==> config.mk <==
export PLATFORM = asap7
export DESIGN_NAME = shift_register_readback_flat
export DESIGN_NICKNAME = d
export VERILOG_FILES = /design/src/rtl/shift_register_readback_pkg.sv /design/src/rtl/shift_register_readback_if.sv /design/src/rtl/shift_register_readback_tmr_vote.sv /design/src/rtl/shift_register_readback.sv /design/src/flat_wrapper.sv
export SDC_FILE = /design/constraint.sdc
export NUM_CORES = 1
export LEC_CHECK = 0
export CAP_MARGIN = 20
export CORE_UTILIZATION = 45
export CORNER = BC
export CTS_CLUSTER_DIAMETER = 50
export DETAILED_ROUTE_END_ITERATION = 8
export DONT_BUFFER_PORTS = 1
export GPL_ROUTABILITY_DRIVEN = 0
export GPL_TIMING_DRIVEN = 1
export PLACE_DENSITY = 0.58
export RECOVER_POWER = 25
export SLEW_MARGIN = 10
export SYNTH_ARGS = -nofsm -noshare
export SYNTH_HDL_FRONTEND = slang
export SYNTH_SLANG_ARGS = --single-unit
==> constraint.sdc <==
# times in ps, capacitances in fF
create_clock -name Clk -period 410 [get_ports Clk]
set_clock_uncertainty 5 [all_clocks]
set_input_delay 20.5 -clock Clk [delete_from_list [all_inputs] [get_ports Clk]]
set_output_delay 20.5 -clock Clk [all_outputs]
set_load 5 [all_outputs]
==> src/rtl/shift_register_readback_pkg.sv <==
// Shared constants and the FSM state encoding for the configuration-bus
// readback serialiser.
package shift_register_readback_pkg;

  localparam int DATA_W = 16;

  typedef enum logic [2:0] {
    IDLE    = 3'd0,
    ACQUIRE = 3'd1,
    READ    = 3'd2,
    WAIT    = 3'd3,
    SHIFT   = 3'd4,
    DONE    = 3'd5
  } state_t;

endpackage

==> src/rtl/shift_register_readback_if.sv <==
// Configuration-bus daisy-chain segment seen by the readback block.
//
// Handshake: Conf_Free_In high means no upstream agent owns the bus. The
// block may take the bus only on an edge where Conf_Free_In is sampled high;
// while it owns the bus it drives Conf_Free_Out low, issues a one-cycle
// Conf_Read_Out strobe, and the memory returns Conf_Data_In a fixed number of
// cycles later (no ready/back-pressure on this bus). When not owning the bus,
// all *_Out signals pass the matching *_In signals through combinationally.
interface shift_register_readback_if;
  import shift_register_readback_pkg::*;

  logic              Conf_Free_In;
  logic              Conf_Free_Out;
  logic              Conf_Read_In;
  logic              Conf_Read_Out;
  logic [DATA_W-1:0] Conf_Address_In;
  logic [DATA_W-1:0] Conf_Address_Out;
  logic [DATA_W-1:0] Conf_Data_In;

  // Readback block side
  modport master (
    input  Conf_Free_In, Conf_Read_In, Conf_Address_In, Conf_Data_In,
    output Conf_Free_Out, Conf_Read_Out, Conf_Address_Out
  );

  // Chain / memory side
  modport slave (
    output Conf_Free_In, Conf_Read_In, Conf_Address_In, Conf_Data_In,
    input  Conf_Free_Out, Conf_Read_Out, Conf_Address_Out
  );

endinterface

==> src/rtl/shift_register_readback_tmr_vote.sv <==
// Bitwise 2-of-3 majority voter for a triplicated register group.
module tmr_vote #(
  parameter int WIDTH = 1
) (
  input  logic [WIDTH-1:0] a,
  input  logic [WIDTH-1:0] b,
  input  logic [WIDTH-1:0] c,
  output logic [WIDTH-1:0] y
);

  assign y = (a & b) | (a & c) | (b & c);

endmodule

==> src/rtl/shift_register_readback.sv <==
// Reads Num_Words configuration words starting at Base_Address and shifts each
// one out MSB-first on SR_Out. The bus is held only for the read of one word
// and released while that word is being shifted. Every state register is kept
// in three copies; logic and outputs only ever see the voted value.
module shift_register_readback
  import shift_register_readback_pkg::*;
#(
  parameter int READ_LAT = 2,
  parameter int CNT_W    = 12
) (
  input  logic              Clk,
  input  logic              Reset,
  input  logic              Start,
  input  logic [DATA_W-1:0] Base_Address,
  input  logic [CNT_W-1:0]  Num_Words,
  input  logic              Shift_En,
  shift_register_readback_if.master bus,
  output logic              SR_Out,
  output logic              SR_Valid,
  output logic              Busy,
  output logic              Done,
  output state_t            state
);

  // Datapath registers that share one voter.
  typedef struct packed {
    logic              own;
    logic [2:0]        lat;
    logic [3:0]        bitc;
    logic [CNT_W-1:0]  widx;
    logic [CNT_W-1:0]  nw;
    logic [DATA_W-1:0] base;
    logic [DATA_W-1:0] sr;
  } dp_t;

  localparam int DP_W = $bits(dp_t);

  logic [2:0]      state_q0, state_q1, state_q2;
  logic [2:0]      state_v;
  dp_t             dp_q0, dp_q1, dp_q2;
  logic [DP_W-1:0] dp_v;
  state_t          st, n_state;
  dp_t             cur, n_dp;
  logic            rd_strobe;
  logic [CNT_W:0]  widx_inc;

  tmr_vote #(.WIDTH(3)) u_state_vote (
    .a(state_q0), .b(state_q1), .c(state_q2), .y(state_v)
  );

  tmr_vote #(.WIDTH(DP_W)) u_dp_vote (
    .a(dp_q0), .b(dp_q1), .c(dp_q2), .y(dp_v)
  );

  assign st       = state_t'(state_v);
  assign cur      = dp_t'(dp_v);
  assign widx_inc = {1'b0, cur.widx} + {{CNT_W{1'b0}}, 1'b1};

  // All three copies reload from the voted next value, scrubbing a bad copy.
  always_ff @(posedge Clk or negedge Reset) begin
    if (!Reset) begin
      state_q0 <= IDLE;
      state_q1 <= IDLE;
      state_q2 <= IDLE;
      dp_q0    <= '0;
      dp_q1    <= '0;
      dp_q2    <= '0;
    end else begin
      state_q0 <= n_state;
      state_q1 <= n_state;
      state_q2 <= n_state;
      dp_q0    <= n_dp;
      dp_q1    <= n_dp;
      dp_q2    <= n_dp;
    end
  end

  // Next-state and datapath update for the acquire/read/wait/shift sequence.
  always_comb begin
    n_state   = st;
    n_dp      = cur;
    rd_strobe = 1'b0;
    case (st)
      IDLE: begin
        if (Start) begin
          n_dp.base = Base_Address;
          n_dp.nw   = Num_Words;
          n_dp.widx = '0;
          n_dp.bitc = '0;
          n_state   = (Num_Words == '0) ? DONE : ACQUIRE;
        end
      end
      ACQUIRE: begin
        if (bus.Conf_Free_In) begin
          n_dp.own = 1'b1;
          n_state  = READ;
        end
      end
      READ: begin
        rd_strobe = 1'b1;
        n_dp.lat  = 3'(READ_LAT - 1);
        n_state   = WAIT;
      end
      WAIT: begin
        if (cur.lat == 3'd0) begin
          n_dp.sr   = bus.Conf_Data_In;
          n_dp.own  = 1'b0;
          n_dp.bitc = '0;
          n_state   = SHIFT;
        end else begin
          n_dp.lat = cur.lat - 3'd1;
        end
      end
      SHIFT: begin
        if (Shift_En) begin
          n_dp.sr   = {cur.sr[DATA_W-2:0], 1'b0};
          n_dp.bitc = cur.bitc + 4'd1;
          if (cur.bitc == 4'd15) begin
            n_dp.widx = widx_inc[CNT_W-1:0];
            n_state   = (widx_inc < {1'b0, cur.nw}) ? ACQUIRE : DONE;
          end
        end
      end
      DONE:    n_state = IDLE;
      default: n_state = IDLE;
    endcase
  end

  assign state    = st;
  assign SR_Out   = cur.sr[DATA_W-1];
  assign SR_Valid = Shift_En & (st == SHIFT);
  assign Busy     = (st == ACQUIRE) || (st == READ) || (st == WAIT) || (st == SHIFT);
  assign Done     = (st == DONE);

  // Bus mux: pass-through unless this block currently owns the bus.
  assign bus.Conf_Free_Out    = cur.own ? 1'b0 : bus.Conf_Free_In;
  assign bus.Conf_Read_Out    = cur.own ? rd_strobe : bus.Conf_Read_In;
  assign bus.Conf_Address_Out = cur.own ? (cur.base + DATA_W'(cur.widx))
                                        : bus.Conf_Address_In;

endmodule

==> src/flat_wrapper.sv <==
// flat-port wrapper written by rule: the top's interface ports become plain ports
module shift_register_readback_flat import shift_register_readback_pkg::*;
#(
  parameter int READ_LAT = 2,
  parameter int CNT_W    = 12
)
  (Clk, Reset, Start, Base_Address, Num_Words, Shift_En, SR_Out, SR_Valid, Busy, Done, state, bus_Conf_Free_In, bus_Conf_Read_In, bus_Conf_Address_In, bus_Conf_Data_In, bus_Conf_Free_Out, bus_Conf_Read_Out, bus_Conf_Address_Out);
  shift_register_readback_if bus_i ();
  input  logic Clk;
  input  logic Reset;
  input  logic Start;
  input  logic [DATA_W-1:0] Base_Address;
  input  logic [CNT_W-1:0] Num_Words;
  input  logic Shift_En;
  output logic SR_Out;
  output logic SR_Valid;
  output logic Busy;
  output logic Done;
  output state_t state;
  input wire logic [$bits(bus_i.Conf_Free_In)-1:0] bus_Conf_Free_In;
  input wire logic [$bits(bus_i.Conf_Read_In)-1:0] bus_Conf_Read_In;
  input wire logic [$bits(bus_i.Conf_Address_In)-1:0] bus_Conf_Address_In;
  input wire logic [$bits(bus_i.Conf_Data_In)-1:0] bus_Conf_Data_In;
  output wire logic [$bits(bus_i.Conf_Free_Out)-1:0] bus_Conf_Free_Out;
  output wire logic [$bits(bus_i.Conf_Read_Out)-1:0] bus_Conf_Read_Out;
  output wire logic [$bits(bus_i.Conf_Address_Out)-1:0] bus_Conf_Address_Out;
  assign bus_i.Conf_Free_In = bus_Conf_Free_In;
  assign bus_i.Conf_Read_In = bus_Conf_Read_In;
  assign bus_i.Conf_Address_In = bus_Conf_Address_In;
  assign bus_i.Conf_Data_In = bus_Conf_Data_In;
  assign bus_Conf_Free_Out = bus_i.Conf_Free_Out;
  assign bus_Conf_Read_Out = bus_i.Conf_Read_Out;
  assign bus_Conf_Address_Out = bus_i.Conf_Address_Out;
  shift_register_readback #(.READ_LAT(READ_LAT), .CNT_W(CNT_W)) u_core (.Clk(Clk), .Reset(Reset), .Start(Start), .Base_Address(Base_Address), .Num_Words(Num_Words), .Shift_En(Shift_En), .bus(bus_i), .SR_Out(SR_Out), .SR_Valid(SR_Valid), .Busy(Busy), .Done(Done), .state(state));
endmodule
# [Yosys cells after proc, flatten, opt, wreduce, memory -nomap -nowiden]
# Cells that the tools add are included.
[word_totals] input_bits=66 elab_cells=59 ff_bits=67 output_inout_bits=25
[op_classes] bitwise=7 n_reduce_logical=6 add_sub_neg=4 eq_ne=6 magnitude_cmp=1 muxes=27
[ops] op="64-bit bitwise OR" count=2
[ops] op="64-bit bitwise AND" count=1
[ops] op="16-bit 2-to-1 mux" count=4
[ops] op="44-bit 2-to-1 mux" count=1
[ops] op="16-bit one-hot mux with 2 select lines" count=1
[ops] op="28-bit 2-to-1 mux" count=1
[ops] op="3-bit 2-to-1 mux" count=8
[ops] op="12-bit one-hot mux with 2 select lines" count=1
[ops] op="16-bit by 12-bit adder with 16-bit output" count=1
[ops] op="3-bit one-hot mux with 5 select lines" count=1
[ops] op="12-bit by 1-bit adder with 13-bit output, second input constant" count=1
[ops] op="13-bit by 12-bit less-than comparator with 1-bit output" count=1
[ops] op="12-bit logical NOT" count=1
[ops] op="12-bit 2-to-1 mux" count=1
[ops] op="4-bit one-hot mux with 3 select lines" count=1
[ops] op="3-bit by 2-bit == test with 1-bit output, second input constant" count=2
[ops] op="3-bit == test, second input constant" count=2
[ops] op="3-bit logical NOT" count=2
[ops] op="3-bit bitwise OR" count=2
[ops] op="3-bit one-hot mux with 2 select lines" count=1
[ops] op="1-bit 2-to-1 mux" count=5
[ops] op="4-bit by 1-bit adder with 4-bit output, second input constant" count=1
[ops] op="4-bit == test, second input constant" count=1
[ops] op="4-bit 2-to-1 mux" count=1
[ops] op="6 further kinds" count=8

# [Longest topological paths before layout]
# Gate-level depths: netlist of the first run.
[depth] depth_word=9 mapped_depth=15 ltp_nobuf=14

# [Hierarchy]
# Synthesis of the first run repeated with hierarchy kept, for this count alone.
[hier_totals] cells_unflattened=652 area_unflattened_um2=81.356
[by_module_without_submodules] module="shift_register_readback" seq_area_each_um2=25.398 n_inst=1 area_each_um2=72.565 cells_each=585
[by_module_without_submodules] module="tmr_vote (u_core.u_dp_vote)" seq_area_each_um2=0.000 n_inst=1 area_each_um2=8.398 cells_each=64
[by_module_without_submodules] module="tmr_vote (u_core.u_state_vote)" seq_area_each_um2=0.000 n_inst=1 area_each_um2=0.394 cells_each=3

# [Worst setup path after synthesis of the first run]
# Ideal clock, no wire load.
[synth_path] path_kind="reg-to-output" start="register u_core.dp_q0[45] (netlist bit)" end="output port bus_Conf_Address_Out[14]" path_buffers=0 path_stages_with_launch=15 required_time_ps=384.5 slack_ps=43.3 arrival_ps=341.2 cell_sequence="DFFASRHQNx1 -> INVx1 -> FAx1 -> INVx1 -> FAx1 -> INVx1 -> FAx1 -> MAJx2 -> MAJx2 -> AO221x1 -> AO222x2 -> NAND3x1 -> AND4x1 -> XNOR2x2 -> OA21x2"
[synth_rtl] item="start: declaration" line_no="shift_register_readback.sv:40" text="dp_t dp_q0, dp_q1, dp_q2;"
[synth_rtl] item="start signal: assignment" line_no="shift_register_readback.sv:72" text="dp_q0 <= n_dp;"
[synth_rtl] item="end: declaration" line_no="flat_wrapper.sv:26" text="output wire logic [$bits(bus_i.Conf_Address_Out)-1:0] bus_Conf_Address_Out;"

# [Final worst setup path of the first run]
[layout_path] start="register u_core.dp_q0[44] (netlist bit)" end="output port bus_Conf_Address_Out[14]"
[layout_via] elab_chain_cells=5
[layout_lines] item="64-bit bitwise AND (*)" line_no="shift_register_readback_tmr_vote.sv:11" text="assign y = (a & b) | (a & c) | (b & c);"
[layout_lines] item="64-bit bitwise OR" line_no="shift_register_readback_tmr_vote.sv:11"
[layout_lines] item="64-bit bitwise OR (*)" line_no="shift_register_readback_tmr_vote.sv:11"
[layout_lines] item="16-bit by 12-bit adder with 16-bit output (*)" line_no="shift_register_readback.sv:138" text="assign bus.Conf_Address_Out = cur.own ? (cur.base + DATA_W'(cur.widx))"
[layout_lines] item="16-bit 2-to-1 mux (*)" line_no="shift_register_readback.sv:138"
# Every way passes the cells marked *; elsewhere a longest branch is shown, timed or not.

==> run summary, run 1 <==
Largest net degree at the start of global routing: 68
Routed wire length: 1470 µm
Die ar.: 200 µm²
Crit path DAT: 393 ps
RSZ-0062 raised after global routing: true
FF+latch count, synth: 67
Grt total ovfl: 0
Final #Nets: 750
Vias in the first global route: 5005
Most numerous cell on the critical path: FAx1
Area leader, netlist: DFFASRHQNx1
# setup viols final: 3
Antenna Nets Post-Route: 0
N_diodes: 0
Number of cells produced by synthesis: 491
Initial DRC count: 125
CP cell instances: NOR2x1, FAx1, INVx1, FAx1, INVx1, FAx1, MAJx2, MAJx2, AO221x1, AO222x2, NAND3x1, AND4x1, XNOR2x2, OA21x2
Combinational family with the most area after synthesis: compound AO/OA/AOI/OAI gates
Most frequent cells in the layout: BUFx2, AO21x1, DFFASRHQNx1, TIEHIx1, INVx1
Boundary Pins: 91
WL M2: 551 µm
CTS sink cnt: 67
Violated checks: setup timing
Pre-CTS setup slack: 18.3 ps
Post-synthesis sequential area ratio: 0.384
Run status: complete, but fails checks
Worst-Skew Late Latency: 48 ps
Clock-pin slew of the registers on the worst-case setup and hold paths: 17 ps
Die Ht: 14.1 µm
CP max stage cell: DFFASRHQNx1
Share of layout cells above drive strength 1: 0.414
Post-synthesis compound-gate area fraction: 0.235
Area share of fa/ha/maj cells after synthesis: 0.0322
Peak per-stage delay on the critical path: 48 ps
CTS tree: done
Fmax: 2390 MHz
CP Class: reg2out
Initial Utilization: 0.461
Via density: 6.75
Max_cap viols: 0
Pwr Density: 19200 nW/µm²
Global-route wire length before repair: 2320 µm
Hold WC Path Type: in2reg
Syn avg cell area: 0.135 µm²
Worst IR Drop VDD: 0.00390 V
Area contributors post-synth: DFFASRHQNx1, AO21x1, NOR2x1
Worst hold margin: 2.68 ps
Dpl hpwl: 951 µm
Top cell type's share of synthesized area: 0.384
Slew Viols, Final: 0
CTS buffer count: 9
Worst slew margin: 0.249
Crit path required time: 385 ps
Number of remaining DRC errors: 0
Drt first pass iters: 4
Worst Max-Slew Pin Slew: 240 ps
WL/cell: 1.91 µm
All-Layer GR Usage: 0.0923
Distinct cells, synth: 37
PnR worst setup slack: -8.64 ps
Period Utilization, post-route: 1.02
Die X: 14.1 µm
Final Util: 0.569
Area Overhead vs Synth: 23.6%
Final hold vios: 0
Port-buffer cells: 0
Crit path launch type: flop
Crit-path max FO: 3
Fin crit period: 419 ps
Routed wl M4: 130 µm
Design Power: 0.00157 W
Syn Std Cell Area: 66.2 µm²
M3 wire len: 716 µm
Total core area: 144 µm²
H-tree depth: 3
Simple-gate portion of the synthesized area: 0.202
Leakage: 43.7 nW
Xor/xnor share of the synthesized area: 0.0731
Worst Setup End Kind: primary output
Total number of yosys warnings: 1
Vias: 5212
Most common cell after layout, fill and taps aside: BUFx2
# rows: 44
CTS max path bufs: 2
Clock root cell: BUFx4
## worst paths after layout
kind | from | depth (start not counted) | slack, ps | to
setup / recovery | u_core.dp_q0[44]$_DFFE_PN0P_ | 14 | -9 | bus_Conf_Address_Out[14]
hold / removal | Shift_En | 4 | 3 | u_core.dp_q0[56]$_DFFE_PN0P_
setup reg to reg | u_core.dp_q0[44]$_DFFE_PN0P_ | 10 | 85 | u_core.state_q0[2]$_DFF_PN0_
hold reg to reg | u_core.dp_q0[62]$_DFFE_PN0P_ | 1 | 37 | u_core.dp_q0[62]$_DFFE_PN0P_
max in group asynchronous | Reset | 1 | 338 | u_core.dp_q0[25]$_DFFE_PN0P_
min in group asynchronous | Reset | 1 | 10 | u_core.dp_q0[61]$_DFFE_PN0P_
## final cells by class
cell class	instances	area [µm²]
tap	88	2.57
timing repair buffer	145	10.7
clock inverter	2	0.175
clock buffer	13	1.79
fill	806	61.9
sequential	67	25.4
multi-input combinational	338	35.9
inverter	52	2.32
tie	67	2.93
## synthesized netlist by cell type, drive strengths merged
library cell / n
NOR2: 45
INV: 52
OA222: 1
AO221: 22
OA22: 1
OA21: 23
OA31: 1
AO32: 2
OR5: 3
NAND3: 2
OR2: 17
AO222: 1
BUF: 33
OR4: 4
FA: 4
AND2: 26
OA211: 7
AOI21: 6
TIEHI: 1
AND3: 18
AND4: 3
OR3: 16
OAI22: 1
XOR2: 9
MAJ: 10
DFFASRHQN: 67
OAI21: 7
NAND2: 14
AO22: 2
AO21: 72
XNOR2: 21
## worst max-delay path: cells and delay by family (launching register included)
kind | cells | cell delay [ps]
xor+xnor | 1 | 25
buf+inv | 2 | 28
compound gates | 3 | 84
simple gates | 3 | 56
flops | 1 | 48
fa+ha+maj | 5 | 101
## flip-flops by register name, indices dropped and copies added (netlist names)
name and count:
u_core.dp_q0 64, u_core.state_q0 3
## per-stage QoR
| stage | instances | TNS [ps] | cell area [µm²] |
|---|---|---|---|
| final | 772 | -16.4 | 81.8 |
| after global routing | 772 | -62.0 | 81.8 |
| after CTS | 764 | -14.3 | 81.2 |
| after detailed placement | 616 | 0 | 69.4 |
| after global placement | 616 | 0 | 69.4 |
| after floorplan | 557 | 0 | 69.1 |
## power by group
part | internal [W] | switching [W]
Combinational | 0.000467 | 0.000402
Clock | 0.000115 | 0.0000936
Sequential | 0.000360 | 0.000134
## routing by layer
metal	track usage	up-vias	part of all wire
M5	0.0410	0	0.050
M2	0.201	2849	0.37
M4	0.0279	78	0.088
M7	0	-	0
M6	0	0	0
M1	-	1969	-
M3	0.183	316	0.49
## logic make-up after synthesis
group,after synthesis
AOI/OAI and AO/OA,146
xor gates and xnor gates,30
adders and majority gates,14
buffers and inverters,85
DFF,67
other,1
and+or+nand+nor,148
## repair_timing
action | 4_1_cts | 5_1_grt
hold buffers | 128 | 6
pin swaps | 3 | 3
endpoints found under the hold margin | 118 | 6
gates resized for setup | 2 | 1
setup buffers | 5 | 2
endpoints found under the setup margin | 4 | 4
Note: power is estimated with default switching activity, not from simulation.
==> run 2: changes to the inputs <==
--- a/config.mk
+++ b/config.mk
@@ -15,6 +15,7 @@
 export GPL_TIMING_DRIVEN = 1
 export PLACE_DENSITY = 0.58
 export RECOVER_POWER = 25
+export SETUP_SLACK_MARGIN = 10.0
 export SLEW_MARGIN = 10
 export SYNTH_ARGS = -nofsm -noshare
 export SYNTH_HDL_FRONTEND = slang
==> run 2 against run 1 <==
  * The run still ends with setup timing unresolved
  * Critical path depth stayed put
  * First-iteration DRC count stayed put
  * Clock power hardly changed
  * Fmax stayed put
  * Highest routed layer unchanged
  * Hold slack stayed put
  * Total power hardly changed
==> run summary, run 2 (synthesis gave the netlist of run 1 again) <==
Run status: complete, but fails checks
Violated checks: setup timing
Seq pwr share: 0.314
Area occupied by multi-input gates: 35.9 µm²
Most frequent cells in the layout: BUFx2, AO21x1, DFFASRHQNx1, TIEHIx1, INVx1
Peak per-stage delay on the critical path: 48 ps
Worst Max-Slew Pin Slew: 241 ps
Via density: 6.75
Global-route wire length before repair: 2320 µm
Pwr Density: 19200 nW/µm²
Number of remaining DRC errors: 0
Largest net degree at the start of global routing: 68
CTS sink cnt: 67
Hold Path Cell Cnt: 4
Area Overhead vs Synth: 23.6%
Most common cell after layout, fill and taps aside: BUFx2
CP cell instances: NOR2x1, FAx1, INVx1, FAx1, INVx1, FAx1, MAJx2, MAJx2, AO221x1, AO222x2, NAND3x1, AND4x1, XNOR2x2, OA21x2
Drt first pass iters: 4
Regs by FF count: u_core.dp_q0 (64), u_core.state_q0 (3)
Fmax: 2390 MHz
CTS buffer count: 9
Die Ht: 14.1 µm
Worst IR Drop VDD: 0.00390 V
Leakage: 43.7 nW
Total core area: 144 µm²
NetSw: 0.000630 W
Vias: 5212
CP Class: reg2out
Max_cap viols: 0
Crit-path max FO: 3
Clock root cell: BUFx4
Initial Utilization: 0.461
Dpl hpwl: 951 µm
Clock Power Share: 0.133
Internal power of the cells: 0.000942 W
Crit path DAT: 393 ps
Final hold vios: 0
Routed wire length: 1470 µm
Fin crit period: 419 ps
Die ar.: 200 µm²
Antenna Nets Post-Route: 0
Worst hold margin: 2.68 ps
Grt total ovfl: 0
Crit path launch type: flop
Net Sw Frac: 0.401
# setup viols final: 3
Reg area: 25.4 µm²
Boundary Pins: 91
CTS tree: done
Filler cell count: 805
Final #Nets: 750
Clock-pin slew of the registers on the worst-case setup and hold paths: 17 ps
Largest register FFs: 64
PnR worst setup slack: -8.64 ps
Slew Viols, Final: 0
Initial DRC count: 125
Most flop-heavy register: u_core.dp_q0
Worst Setup End Kind: primary output
R2R cell count: 10
Non-filler cells, final: 772
Port-buffer cells: 0
Worst-Skew Late Latency: 48 ps
RSZ-0062 raised after global routing: true
CP max stage cell: DFFASRHQNx1
H-tree depth: 3
All-Layer GR Usage: 0.0923
CTS max path bufs: 2
Die X: 14.1 µm
Worst slew margin: 0.248
Crit path required time: 385 ps
Cell total after placement: 616
# rows: 44
Most numerous cell on the critical path: FAx1
WL/cell: 1.91 µm
Comb pwr share: 0.553
Period Utilization, post-route: 1.02
Share of layout cells above drive strength 1: 0.415
Hold WC Path Type: in2reg
Vias in the first global route: 5005
N_diodes: 0
Design Power: 0.00157 W
-- run 2: changes by cell type in the layout (fill, tap and decap cells not counted) --
cell,change
AO21x1,-1
AO21x2,+1
-- run 2: metrics by stage --
stage               setup WS (ps)  TNS (ps)  utilization  area (µm²)
global route                -22.9     -62.0        0.570        81.8
global placement             24.4         0        0.483        69.4
detailed placement           18.3         0        0.483        69.4
CTS                         -8.14     -14.3        0.565        81.2
finish                      -8.64     -16.4        0.570        81.8
floorplan                    43.3         0            -        69.1
-- run 2: power groups by stage --
stage	logic, W	clock network (W)	registers, W
after global placement	0.000726	0	0.000498
after global routing	0.000905	0.000219	0.000503
after CTS	0.000863	0.000211	0.000494
after detailed placement	0.000729	0	0.000499
after floorplan	0.000750	0	0.000439
final	0.000870	0.000209	0.000494
-- run 2: final timing paths --
check	start	to	slack [ps]
worst max register to register	u_core.dp_q0[44]$_DFFE_PN0P_	u_core.state_q0[2]$_DFF_PN0_	85
min in group asynchronous	Reset	u_core.dp_q0[61]$_DFFE_PN0P_	10
worst min register to register	u_core.dp_q0[62]$_DFFE_PN0P_	u_core.dp_q0[62]$_DFFE_PN0P_	37
worst max-delay path	u_core.dp_q0[44]$_DFFE_PN0P_	bus_Conf_Address_Out[14]	-9
max in group asynchronous	Reset	u_core.dp_q0[25]$_DFFE_PN0P_	338
worst min-delay path	Shift_En	u_core.dp_q0[56]$_DFFE_PN0P_	3
-- run 2: area by class of cell --
class / instances / share of cell area
inverters: 52 / 0.0283
clock buffers: 13 / 0.0219
repair buffers: 145 / 0.131
clock inverters: 2 / 0.00214
tie cells: 67 / 0.0358
flip-flops and latches: 67 / 0.310
multi-input cells: 338 / 0.439
well taps: 88 / 0.0314
-- run 2: repair_timing --
| action | in CTS | in global routing |
|---|---|---|
| endpoints found under the setup margin | 5 | 5 |
| pin swaps | 3 | 3 |
| hold buffers | 128 | 6 |
| setup buffers | 5 | 2 |
| resized for setup | 3 | 1 |
| hold endpoints to repair | 118 | 6 |
-- run 2: per-layer routing --
| metal | routed length, µm | global-route usage | part of all wire | vias to the layer above |
|---|---|---|---|---|
| M1 | - | - | - | 1969 |
| M2 | 551 | 0.201 | 0.37 | 2849 |
| M3 | 716 | 0.183 | 0.49 | 316 |
| M4 | 130 | 0.0279 | 0.088 | 78 |
| M5 | 73 | 0.0410 | 0.050 | 0 |
| M6 | 0 | 0 | 0 | 0 |
| M7 | 0 | 0 | 0 | - |
-- run 2: critical path: cells and delay by family (launching register included) --
family	cells	cell delay, ps
buf+inv	2	28
simple gates	3	56
fa+ha+maj	5	101
xor+xnor	1	25
compound gates	3	84
flops	1	48
==> run 3: changes to the inputs <==
--- a/config.mk
+++ b/config.mk
@@ -15,7 +15,7 @@
 export GPL_TIMING_DRIVEN = 1
 export PLACE_DENSITY = 0.58
 export RECOVER_POWER = 25
-export SETUP_SLACK_MARGIN = 10.0
+export SETUP_SLACK_MARGIN = 15.0
 export SLEW_MARGIN = 10
 export SYNTH_ARGS = -nofsm -noshare
 export SYNTH_HDL_FRONTEND = slang
==> run 3 against run 2 <==
  * The flow still finishes with violations (setup timing)
  * Count of clock-buffer cells in the layout did not move
  * Via count fell by 0.33%
  * Combinational power barely moved
  * Clock power is essentially flat
  * Worst setup slack better by 0.86 ps
  * First-iteration DRC count down 3.2%
  * Die area unchanged
  * Cell count is 0.26% higher
  * Global-route usage stayed put
  * Register-to-register slack barely moved
  * Cell area up 0.21%
  * Critical path type unchanged
  * Largest cell class unchanged
==> run summary, run 3 (synthesis gave the netlist of run 1 again) <==
Grt total ovfl: 0
Most common cell after layout, fill and taps aside: BUFx2
Worst Setup End Kind: primary output
Boundary Pins: 91
CP Class: reg2out
FF-to-FF setup slack: 85 ps
Leakage: 44.0 nW
Max_cap viols: 0
Regs by FF count: u_core.dp_q0 (64), u_core.state_q0 (3)
Run status: complete, but fails checks
Die X: 14.1 µm
Antenna Nets Post-Route: 0
Number of remaining DRC errors: 0
Period Utilization, post-route: 1.02
Largest net degree at the start of global routing: 68
N_diodes: 0
M3 Track Usage GR: 0.183
Fmax: 2390 MHz
Largest register FFs: 64
Worst hold margin: 2.73 ps
Drt first pass iters: 4
Post-Route Setup TNS: -14.4 ps
Dpl hpwl: 951 µm
Crit path DAT: 392 ps
# setup viols final: 3
Worst IR Drop VDD: 0.00390 V
Die ar.: 200 µm²
H-tree depth: 3
RSZ-0062 raised after global routing: true
CTS sink cnt: 67
PnR worst setup slack: -7.77 ps
Final Util: 0.571
Total core area: 144 µm²
CTS buffer count: 9
CTS tree: done
Pwr Density: 19200 nW/µm²
Port-buffer cells: 0
Share of layout cells above drive strength 1: 0.417
CTS max path bufs: 2
Initial Utilization: 0.461
Initial DRC count: 121
Area occupied by multi-input gates: 35.9 µm²
Fin crit period: 418 ps
Most frequent cells in the layout: BUFx2, AO21x1, DFFASRHQNx1, TIEHIx1, INVx1
GR Util M4: 0.0279
Filler cell count: 805
# rows: 44
GRT busiest layer: M2
Worst Max-Slew Pin Slew: 236 ps
Cell total after placement: 616
Vias: 5195
Worst-Skew Late Latency: 48 ps
Routed wire length: 1470 µm
Reg area: 25.4 µm²
Vias in the first global route: 5004
Die Ht: 14.1 µm
Clock-pin slew of the registers on the worst-case setup and hold paths: 17 ps
Slew Viols, Final: 0
Crit-path max FO: 3
Global-route wire length before repair: 2320 µm
M2 Track Usage GR: 0.201
Area Overhead vs Synth: 23.9%
Final #Nets: 752
Non-filler cells, final: 774
Worst slew margin: 0.263
Hold WC Path Type: in2reg
Crit path launch type: flop
Final hold vios: 0
Violated checks: setup timing
Most flop-heavy register: u_core.dp_q0
All-Layer GR Usage: 0.0923
Crit path required time: 385 ps
Clock root cell: BUFx4
WL/cell: 1.90 µm
Via density: 6.71
run 3: cell types whose count changed in the layout (fill, tap and decap cells not counted), sizes merged:
| cell | change |
|---|---|
| BUF | +2 |
run 3: worst paths after layout:
| path | startpoint | end | cells past startpoint |
|---|---|---|---|
| worst max-delay path | u_core.dp_q0[44]$_DFFE_PN0P_ | bus_Conf_Address_Out[14] | 14 |
| worst max register to register | u_core.dp_q0[44]$_DFFE_PN0P_ | u_core.state_q0[2]$_DFF_PN0_ | 10 |
| worst min-delay path | Shift_En | u_core.dp_q0[56]$_DFFE_PN0P_ | 4 |
| worst min register to register | u_core.dp_q0[62]$_DFFE_PN0P_ | u_core.dp_q0[62]$_DFFE_PN0P_ | 1 |
| max in group asynchronous | Reset | u_core.dp_q0[25]$_DFFE_PN0P_ | 1 |
| min in group asynchronous | Reset | u_core.dp_q0[61]$_DFFE_PN0P_ | 1 |
run 3: metal layers:
metal | part of all wire | wire length [µm]
M7 | 0 | 0
M6 | 0 | 0
M5 | 0.050 | 73
M4 | 0.089 | 131
M3 | 0.49 | 715
M2 | 0.37 | 549
run 3: worst max-delay path: stages, from the launching register on:
cell and delay (ps):
DFFASRHQNx1 48, NOR2x1 14, FAx1 16, INVx1 13
FAx1 20, INVx1 14, FAx1 20, MAJx2 25
MAJx2 21, AO221x1 28, AO222x2 33, NAND3x1 16
AND4x1 26, XNOR2x2 25, OA21x2 23
run 3: through the flow:
stage / area, µm² / total power (W) / setup WS [ps]
detailed placement: 69.4 / 0.00123 / 18.3
CTS: 81.2 / 0.00157 / -8.14
global placement: 69.4 / 0.00122 / 24.4
floorplan: 69.1 / 0.00119 / 43.3
finish: 82.0 / 0.00157 / -7.77
global route: 82.0 / 0.00163 / -22.9
run 3: layout make-up:
class | count | area share
repair buffers | 147 | 0.133
well taps | 88 | 0.0313
multi-input cells | 338 | 0.438
inverters | 52 | 0.0283
tie cells | 67 | 0.0357
flip-flops and latches | 67 | 0.310
clock inverters | 2 | 0.00213
clock buffers | 13 | 0.0219
run 3: report_power, final:
group          internal, W  switching, W
Sequential        0.000360      0.000134
Combinational     0.000468      0.000403
Clock             0.000115     0.0000935
run 3: what timing repair did:
action / CTS / global route
setup buffers: 5 / 4
hold buffers: 128 / 6
pin swaps: 3 / 4
endpoints found under the setup margin: 6 / 5
endpoints found under the hold margin: 118 / 6
resized for setup: 3 / 1
